## src/rtl/adder_share_arbiter.sv

```systemverilog
// adder_share_arbiter
//   Shares a single adder_nbit between NUM_REQ requesters. Each requester
//   holds a level request. When it is served it gets a one-cycle ack
//   together with a registered N+1-bit sum.
//   Transaction sequence: IDLE (grant + operand latch) -> ISSUE (adder
//   settles) -> CAPTURE (ack/sum_valid high). This gives one result every
//   3 cycles at most.
//
//   Optional macro ARB_FIXED_PRIO_EN: when defined, arbitration is fixed
//   priority (lowest index wins) and the round-robin pointer is removed.
//   When undefined, arbitration is round-robin.
//
// Ports
//   clk        system clock, all logic on posedge
//   rst        synchronous active-high reset
//   req        level request per requester, held until ack
//   a_flat     operand A, requester i at [i*N +: N]
//   b_flat     operand B, same packing
//   ack        one-hot one-cycle pulse to the served requester
//   sum_out    registered N+1-bit sum of the served operands
//   sum_valid  one-cycle pulse coincident with ack
//   sum_id     index of the served requester (valid with sum_valid)
//   busy       high in ISSUE and CAPTURE

module adder_nbit #(
    parameter int N = 10
) (
    input  logic [N-1:0] a,
    input  logic [N-1:0] b,
    output logic [N:0]   sum
);
    assign sum = {1'b0, a} + {1'b0, b};
endmodule

module adder_share_arbiter #(
    parameter int N       = 10,
    parameter int NUM_REQ = 4
) (
    input  logic                      clk,
    input  logic                      rst,
    input  logic [NUM_REQ-1:0]        req,
    input  logic [NUM_REQ*N-1:0]      a_flat,
    input  logic [NUM_REQ*N-1:0]      b_flat,
    output logic [NUM_REQ-1:0]        ack,
    output logic [N:0]                sum_out,
    output logic                      sum_valid,
    output logic [$clog2(NUM_REQ)-1:0] sum_id,
    output logic                      busy
);
    localparam int ID_W = $clog2(NUM_REQ);
    localparam int IW1  = ID_W + 1;

    typedef enum logic [1:0] {IDLE, ISSUE, CAPTURE} state_t;

    state_t            state, state_nxt;
    logic [N-1:0]      a_reg, b_reg;
    logic [ID_W-1:0]   gnt_id;
    logic [N:0]        add_sum;
    logic [ID_W-1:0]   start;
    logic              found;
    logic [ID_W-1:0]   pick;
    logic [IW1-1:0]    idx;

`ifdef ARB_FIXED_PRIO_EN
    assign start = '0;
`else
    logic [ID_W-1:0] rr_ptr;
    assign start = rr_ptr;
`endif

    // Search upward from start, wrapping modulo NUM_REQ. idx is one bit
    // wider so start+k never overflows before the wrap correction.
    always_comb begin
        found = 1'b0;
        pick  = '0;
        idx   = '0;
        for (int k = 0; k < NUM_REQ; k++) begin
            idx = {1'b0, start} + IW1'(k);
            if (idx >= IW1'(NUM_REQ))
                idx = idx - IW1'(NUM_REQ);
            if (!found && req[idx]) begin
                found = 1'b1;
                pick  = idx[ID_W-1:0];
            end
        end
    end

    adder_nbit #(.N(N)) u_add (
        .a   (a_reg),
        .b   (b_reg),
        .sum (add_sum)
    );

    // State register
    always_ff @(posedge clk) begin
        if (rst) state <= IDLE;
        else     state <= state_nxt;
    end

    // Next-state logic
    always_comb begin
        state_nxt = state;
        case (state)
            IDLE:    if (found) state_nxt = ISSUE;
            ISSUE:   state_nxt = CAPTURE;
            CAPTURE: state_nxt = IDLE;
            default: state_nxt = IDLE;
        endcase
    end

    // Output logic
    always_comb begin
        busy = (state == ISSUE) || (state == CAPTURE);
    end

    // Datapath. Operands are frozen at the grant edge, so later changes on
    // a_flat/b_flat/req cannot disturb the transaction in flight. The
    // result registers load on the ISSUE->CAPTURE edge, so ack/sum_valid
    // are high exactly while the FSM sits in CAPTURE.
    always_ff @(posedge clk) begin
        if (rst) begin
            a_reg     <= '0;
            b_reg     <= '0;
            gnt_id    <= '0;
            sum_out   <= '0;
            sum_id    <= '0;
            sum_valid <= 1'b0;
            ack       <= '0;
        end else begin
            sum_valid <= 1'b0;
            ack       <= '0;
            if (state == IDLE && found) begin
                a_reg  <= a_flat[pick*N +: N];
                b_reg  <= b_flat[pick*N +: N];
                gnt_id <= pick;
            end
            if (state == ISSUE) begin
                sum_out   <= add_sum;
                sum_id    <= gnt_id;
                sum_valid <= 1'b1;
                ack       <= NUM_REQ'(1) << gnt_id;
            end
        end
    end

`ifndef ARB_FIXED_PRIO_EN
    // The served requester drops to lowest priority for the next search.
    always_ff @(posedge clk) begin
        if (rst)
            rr_ptr <= '0;
        else if (state == CAPTURE)
            rr_ptr <= (gnt_id == ID_W'(NUM_REQ-1)) ? '0 : gnt_id + ID_W'(1);
    end
`endif

endmodule

```

## config.mk

```make
export PLATFORM = asap7
export DESIGN_NAME = adder_share_arbiter
export DESIGN_NICKNAME = d
export VERILOG_FILES = /design/src/rtl/adder_share_arbiter.sv
export SDC_FILE = /design/constraint.sdc
export NUM_CORES = 1
export LEC_CHECK = 0
export BUFFER_PORTS_ARGS = -buffer_cell BUFx2_ASAP7_75t_R
export CAP_MARGIN = 5
export CORE_MARGIN = 0.5
export CORE_UTILIZATION = 35
export CORNER = TC
export CTS_CLUSTER_DIAMETER = 20
export DETAILED_ROUTE_END_ITERATION = 6
export GPL_TIMING_DRIVEN = 0
export HOLD_SLACK_MARGIN = 6.0
export PLACE_DENSITY = 0.66
export SLEW_MARGIN = 30
export SYNTH_ARGS = -nofsm -noshare
export SYNTH_HDL_FRONTEND = slang
export SYNTH_SLANG_ARGS = --single-unit
```

## constraint.sdc

```tcl
# times in ps, capacitances in fF
create_clock -name clk -period 890 [get_ports clk]
set_input_delay 222.5 -clock clk [delete_from_list [all_inputs] [get_ports clk]]
set_output_delay 222.5 -clock clk [all_outputs]
set_load 1 [all_outputs]
```

==> run summary, run 1 <==
GLOBAL ROUTE
-------------------------------------------------------------------------------------
Via count of the first global-routing pass .............................        3,319
Largest net degree at the start of global routing ......................           14
First-pass GRT wire length .............................................      1420 um
Grt total ovfl .........................................................            0
Total global routing track utilization .................................       0.0714

CLOCK TREE
-------------------------------------------------------------------------------------
Cell chosen for the clock root .........................................        BUFx4
Cts bufs inserted ......................................................            5
Num Clock Sinks ........................................................           44
Htree depth ............................................................            2
Clock network latency to the later pin of the worst-skew pair ..........        57 ps
Clock tree from TritonCTS ..............................................         done
Post-CTS Setup Bufs ....................................................            0
Number of buffers inserted by hold repair at cts .......................            0
Deepest clock path buffer count ........................................            2
Clock-pin slew of the registers on the worst-case setup and hold paths .        23 ps
Post-cts gate resize count .............................................            0

LAYOUT
-------------------------------------------------------------------------------------
Final non-filler cell total ............................................          558
FF/Latch Area ..........................................................     12.8 um2
Layout area overhead ...................................................        24.7%
Ratio of cells with drive above 1 in the final layout ..................        0.618
Multi-input logic area .................................................     27.5 um2
Max reg flops ..........................................................           11
Count of inserted antenna diode cells ..................................            0
Number of nets in the layout ...........................................          562
Count of filler cells inserted in the layout ...........................          650

DRT
-------------------------------------------------------------------------------------
Residual DRC count .....................................................            0
Number of detailed-routing iterations run before antenna repair ........            2
Drt total wl ...........................................................       863 um
Iteration-0 DRC Markers ................................................           69
Via-to-Cell Ratio ......................................................         5.93
Routed Antenna Nets ....................................................            0
Wirelength per Cell ....................................................      1.55 um
Via total after detailed routing .......................................        3,307

CRITICAL PATH
-------------------------------------------------------------------------------------
Kind of end point of the critical path .................................     register
Reg2reg start ..........................................................     b_reg[0]
Startpoint type of the worst setup path ................................    input pin
Kind of critical path .................................................. input pin to register
CP required ............................................................       941 ps
Number of cell instances on the worst register-to-register path ........            9
Arrival time worst endpoint ............................................       469 ps
Crit Path Max Fanout ...................................................           10
Critical register-to-register path endpoint ............................   sum_out[8]
Minimum setup slack among reg-to-reg paths .............................       558 ps

SYNTH
-------------------------------------------------------------------------------------
Primary FF master, synth ...............................................     DFFHQNx1
Library cell occupying the most area in the post-synthesis netlist .....     DFFHQNx1
Top cell type's share of synthesized area ..............................        0.292
Part of the Yosys area used for sequential elements ....................        0.292
Post-Synthesis Net Count ...............................................          451
Synth Warn # ...........................................................            1
Post-synthesis cell count ..............................................          364
Count of cell types in the netlist .....................................           31
Number of synthesized register bits ....................................           44
Avg Synthesized Cell Area ..............................................    0.121 um2
Async set or reset register ratio after synthesis ......................            0
Cell area after synthesis ..............................................     43.9 um2
Cell types occupying the most area after synthesis ..................... DFFHQNx1, AND2x2, OA211x2, AO21x1, XNOR2x2

DIE
-------------------------------------------------------------------------------------
Die span in y ..........................................................      12.2 um
Die ar. ................................................................      149 um2
Standard cell core area ................................................      123 um2
Row Count ..............................................................           41
Initial Util ...........................................................        0.357
I/O pin total ..........................................................          105
Horizontal extent of the die ...........................................      12.2 um

JOB
-------------------------------------------------------------------------------------
Reported max-cap violation count .......................................            0

HOLD PATH
-------------------------------------------------------------------------------------
Endpoint of the worst hold path ........................................   sum_out[6]
Cells on Worst Hold Path ...............................................            1
Min-Delay Startpoint ...................................................   sum_out[6]
Min-delay worst type ................................................... register to register

POWER AND IR DROP
-------------------------------------------------------------------------------------
VDD IR-drop max ........................................................      1800 uV
Cell area power density ................................................  3530 nW/um2
Total chip power .......................................................     0.193 mW
Leakage power total ....................................................      46.5 nW

TIMING
-------------------------------------------------------------------------------------
Post-layout minimum cycle time .........................................       419 ps
Setup-failing EPs final ................................................            0
Remaining max-slew budget at the tightest pin ..........................        0.730
Final hold slack .......................................................      51.8 ps
RSZ-0062 raised after global routing ...................................        false
Fin Clk Skew ...........................................................      3.82 ps
Pin slew with the least headroom to its limit ..........................      86.5 ps
Slew Limit Fails .......................................................            0
Final clock period utilization by the worst path .......................        0.470
Worst setup margin .....................................................       471 ps
Setup TNS ..............................................................         0 ps
Total count of hold-check failures in the final report .................            0
F_max ..................................................................     2390 MHz

PLACED DESIGN
-------------------------------------------------------------------------------------
Gp weighted congestion .................................................        0.543
Placed cell count ......................................................          550
HPWL after DPL .........................................................       735 um
IO buf count ...........................................................          104
Place WS ...............................................................       412 ps

OUTCOME
-------------------------------------------------------------------------------------
Outcome ................................................................ finished clean

worst max-delay path by stage:
stage                  start       end  slack, ps
finish                req[0]  a_reg[4]        471
global route        state[0]      busy        465
CTS                 state[0]      busy        471
detailed placement    req[0]  b_reg[8]        412
global placement      req[0]  b_reg[5]        415
floorplan             req[0]  a_reg[5]        459
area by class of cell:
| type | instances | area share |
|---|---|---|
| plain buffers | 28 | 0.0405 |
| repair buffers | 104 | 0.138 |
| inverters | 31 | 0.0248 |
| well taps | 82 | 0.0437 |
| flip-flops and latches | 44 | 0.234 |
| multi-input cells | 261 | 0.503 |
| clock buffers | 7 | 0.0144 |
| clock inverters | 1 | 0.00133 |
worst max-delay path: stages:
cell and delay, ps:
BUFx2 20, AND2x2 22, AO21x1 19, AOI221x1 32, BUFx2 44, AND2x2 27
OR3x1 30, OA21x2 19, OA211x2 30
through the flow:
| stage | instance area, um2 | utilization |
|---|---|---|
| after floorplan | 43.9 | - |
| after global placement | 53.9 | 0.438 |
| after detailed placement | 53.9 | 0.438 |
| after CTS | 54.8 | 0.445 |
| after global routing | 54.8 | 0.445 |
| final | 54.8 | 0.445 |
layout by cell type (no fill, tap or decap), drive strengths merged, types with 2 or more instances in the layout:
cell | synthesis | layout
OAI22 | 11 | 11
XNOR2 | 17 | 17
BUF | 28 | 139
OA22 | 4 | 4
OA31 | 3 | 3
DFFHQN | 44 | 44
OA211 | 25 | 25
AND2 | 69 | 69
NAND2 | 24 | 24
AND3 | 4 | 4
OR4 | 3 | 3
AO22 | 2 | 2
OA21 | 23 | 23
MAJ | 3 | 3
OR3 | 23 | 23
AO21 | 31 | 31
INV | 31 | 32
XOR2 | 2 | 2
NOR2 | 3 | 3
OR2 | 6 | 6
per-layer routing:
layer | vias up | routed length [um] | GRT usage
M1 | 1448 | - | -
M3 | 178 | 401 | 0.141
M5 | 0 | 27 | 0.0199
M6 | 0 | 0 | 0
M4 | 51 | 67 | 0.0214
M2 | 1630 | 366 | 0.166
M7 | - | 0 | 0
power breakdown:
part	internal, mW	leakage (nW)	total [mW]	switching, mW
clock network	0.0164	1.05	0.0349	0.0185
logic	0.0490	35.6	0.0824	0.0334
registers	0.0688	9.89	0.0760	0.00713
total	0.134	46.5	0.193	0.0590
logic make-up (layout without fill, tap and decap cells):
| logic type | count (synthesis) | count (layout) | synth area share |
|---|---|---|---|
| AO/OA/AOI/OAI | 105 | 105 | 0.276 |
| flip-flops | 44 | 44 | 0.292 |
| XOR/XNOR | 19 | 19 | 0.0697 |
| adder cells (fa/ha/maj) | 4 | 4 | 0.0136 |
| AND/OR/NAND/NOR | 133 | 133 | 0.268 |
| buffers and inverters | 59 | 171 | 0.0813 |
cell usage after synthesis, types with 6 or more instances:
cell type	instances
AND2x2	69
AO21x1	31
BUFx2	18
BUFx3	9
DFFHQNx1	44
INVx1	31
NAND2x1	24
OA211x2	25
OA21x2	23
OAI22x1	11
OR2x2	6
OR3x1	23
XNOR2x2	16
No activity file was read; power rests on OpenSTA's default activity.
==> inputs of run 2 (changes only) <==
ABC_AREA = 1   (was unset)
PLACE_DENSITY = 0.65   (was 0.66)
clock period = 430 ps   (was 890 ps; I/O delays follow)
==> run 2 against run 1 <==
Compared with the run above:
- synthesized cell count up 35%
- power rose to 2.8 times the previous value
- area after synthesis up 24%
- register-to-register slack worse by 460 ps
- die area up 22%
- largest power group unchanged
- sequential cell count unchanged
- largest cell class unchanged
- worst setup slack worse by 370 ps
==> run summary, run 2 <==
DRT
-------------------------------------------------------------------------------------
Via-to-Cell Ratio ......................................................         5.94
M4 wire length .........................................................        65 um
Residual DRC count .....................................................            0
Drt total wl ...........................................................      1050 um
M2 Routed Length .......................................................       435 um
Number of detailed-routing iterations run before antenna repair ........            4
Routed Antenna Nets ....................................................            0
M3 routed wirelength ...................................................       503 um
Via total after detailed routing .......................................        4,133
Wirelength per Cell ....................................................      1.50 um
Iteration-0 DRC Markers ................................................           94

PLACED DESIGN
-------------------------------------------------------------------------------------
IO buf count ...........................................................          104
Gp weighted congestion .................................................        0.548
Placed cell count ......................................................          688
HPWL after DPL .........................................................       946 um
Placed cell area .......................................................     65.0 um2

CLOCK TREE
-------------------------------------------------------------------------------------
Post-cts gate resize count .............................................            0
Cts bufs inserted ......................................................            5
Clock-pin slew of the registers on the worst-case setup and hold paths .        24 ps
Post-CTS Setup Bufs ....................................................            0
Htree depth ............................................................            2
Cell chosen for the clock root .........................................        BUFx4
Deepest clock path buffer count ........................................            2
Clock tree from TritonCTS ..............................................         done
Clock network latency to the later pin of the worst-skew pair ..........        56 ps
Num Clock Sinks ........................................................           44
Number of buffers inserted by hold repair at cts .......................            0

SYNTH
-------------------------------------------------------------------------------------
Post-Synthesis Net Count ...............................................          579
Top-count cell post-synth ..............................................      AOI21x1
Avg Synthesized Cell Area ..............................................    0.111 um2
Most instantiated cells after synthesis ................................ AOI21x1, INVx1, NAND2x1
Library cell occupying the most area in the post-synthesis netlist .....     DFFHQNx1
Count of cell types in the netlist .....................................           31
Post-synthesis cell count ..............................................          492
Primary FF master, synth ...............................................     DFFHQNx1
Cell area after synthesis ..............................................     54.7 um2
Cell types occupying the most area after synthesis ..................... DFFHQNx1, AOI21x1, NAND2x1, NOR2x1, INVx1
Number of synthesized register bits ....................................           44
Part of the Yosys area used for sequential elements ....................        0.235
Async set or reset register ratio after synthesis ......................            0
Synth Warn # ...........................................................            1
Top cell type's share of synthesized area ..............................        0.235

LAYOUT
-------------------------------------------------------------------------------------
Final standard cell utilization of the core ............................        0.428
Top library cells by usage in the layout, fill and taps aside .......... BUFx2, AOI21x1, INVx1
Number of nets in the layout ...........................................          690
Count of inserted antenna diode cells ..................................            0
Post-route cell area ...................................................     66.0 um2
Count of filler cells inserted in the layout ...........................          825
Layout area overhead ...................................................        20.7%
Multi-input logic area .................................................     35.2 um2
Final non-filler cell total ............................................          696
Leading cell type in the layout, fill and taps excluded ................        BUFx2
Ratio of cells with drive above 1 in the final layout ..................        0.313
Max reg flops ..........................................................           11
FF/Latch Area ..........................................................     12.8 um2

POWER AND IR DROP
-------------------------------------------------------------------------------------
Fraction of power spent switching nets .................................        0.402
Leakage power total ....................................................      52.5 nW
Combinational power share ..............................................        0.531
Cell area power density ................................................  8210 nW/um2
Cell-internal power ....................................................     0.324 mW
Register share of total power ..........................................        0.317
VDD IR-drop max ........................................................      2060 uV
Psw ....................................................................     0.218 mW
Portion of total power attributed to the clock network .................        0.152
Total chip power .......................................................     0.542 mW

HOLD PATH
-------------------------------------------------------------------------------------
Endpoint of the worst hold path ........................................   sum_out[0]
Min-Delay Startpoint ...................................................   sum_out[0]
Min-delay worst type ................................................... register to register
Cells on Worst Hold Path ...............................................            2

TIMING
-------------------------------------------------------------------------------------
Setup-failing EPs final ................................................            0
Pin slew with the least headroom to its limit ..........................      69.4 ps
Fin Clk Skew ...........................................................      2.46 ps
Final clock period utilization by the worst path .......................        0.765
RSZ-0062 raised after global routing ...................................        false
Setup TNS ..............................................................         0 ps
Post-layout minimum cycle time .........................................       329 ps
F_max ..................................................................     3040 MHz
Total count of hold-check failures in the final report .................            0
Remaining max-slew budget at the tightest pin ..........................        0.783
Slew Limit Fails .......................................................            0

GLOBAL ROUTE
-------------------------------------------------------------------------------------
Total global routing track utilization .................................       0.0731
Largest net degree at the start of global routing ......................           14
Via count of the first global-routing pass .............................        4,178
Grt total ovfl .........................................................            0
First-pass GRT wire length .............................................      1740 um

CRITICAL PATH
-------------------------------------------------------------------------------------
Startpoint type of the worst setup path ................................     register
Reg2reg start ..........................................................    rr_ptr[0]
Critical register-to-register path endpoint ............................     a_reg[9]
Kind of end point of the critical path .................................     register
CP required ............................................................       475 ps
Crit Path Max Fanout ...................................................           10
Arrival time worst endpoint ............................................       374 ps
Number of cell instances on the worst register-to-register path ........           13
Minimum setup slack among reg-to-reg paths .............................       101 ps
Kind of critical path .................................................. register to register

DIE
-------------------------------------------------------------------------------------
Initial Util ...........................................................        0.355
Standard cell core area ................................................      154 um2
I/O pin total ..........................................................          105
Die span in y ..........................................................      13.5 um
Horizontal extent of the die ...........................................      13.5 um
Die ar. ................................................................      182 um2
Row Count ..............................................................           46

JOB
-------------------------------------------------------------------------------------
Reported max-cap violation count .......................................            0

OUTCOME
-------------------------------------------------------------------------------------
Outcome ................................................................ finished clean

## run 2: changes by cell type in the layout (fill, tap and decap cells not counted), moves of 22 or more
cell,change
AND2x2,-61
AND3x1,+22
AOI21x1,+86
INVx1,+55
NAND2x1,+30
NOR2x1,+42
OA211x2,-23
OAI21x1,+32
OR3x1,-22
## run 2: kinds of logic (layout without fill, tap and decap cells)
family          count (synthesis)  after routing  synth area share
simple gates                  145            145             0.243
flops                          44             44             0.235
xor+xnor                       16             16            0.0469
buf+inv                       117            229             0.123
compound gates                169            169             0.349
fa+ha+maj                       1              1           0.00373
## run 2: worst max-delay path, cell delays in order (launching register included)
cell and delay [ps]:
DFFHQNx1 57, BUFx6f 27, INVx4 15, NAND2x1 15, AOI21x1 24, NOR2x2 23
AND2x2 25, OAI21x1 9, BUFx6f 22, BUFx3 33, AOI21x1 18, NOR2x1 15
AOI21x1 14, AOI21x1 14
## run 2: power groups by stage
stage / clock network [mW] / logic (mW) / registers [mW]
after floorplan: 0 / 0.246 / 0.174
after CTS: 0.0833 / 0.290 / 0.172
after global routing: 0.0867 / 0.304 / 0.174
after detailed placement: 0 / 0.290 / 0.177
after global placement: 0 / 0.287 / 0.177
final: 0.0824 / 0.288 / 0.172
## run 2: layer usage
metal | share of wire | vias up | track usage
M1 | - | 1792 | -
M2 | 0.42 | 2091 | 0.168
M3 | 0.48 | 185 | 0.149
M4 | 0.062 | 65 | 0.0168
M5 | 0.041 | 0 | 0.0198
M6 | 0 | 0 | 0
M7 | 0 | - | 0
## run 2: through the flow
step           setup WS [ps]  hold slack [ps]
3_5_place_dp            53.8             63.1
2_1_floorplan            102             59.2
6_report                 101             63.0
3_3_place_gp            57.0             63.1
4_1_cts                  102             62.9
5_1_grt                 87.6             66.5
## run 2: worst max-delay path by stage
stage,startpoint,end,cells past startpoint
after global placement,req[0],a_reg[7],12
after floorplan,req[2],b_reg[1],11
final,rr_ptr[0],a_reg[9],13
after CTS,rr_ptr[0],a_reg[9],13
after detailed placement,req[0],a_reg[7],12
after global routing,rr_ptr[0],b_reg[0],13
## run 2: layout make-up
class / instances / area share
clock buffer: 8 / 0.0157
timing repair buffer: 104 / 0.115
sequential: 44 / 0.194
buffer: 30 / 0.0433
inverter: 87 / 0.0583
tap: 92 / 0.0407
multi-input combinational: 331 / 0.533
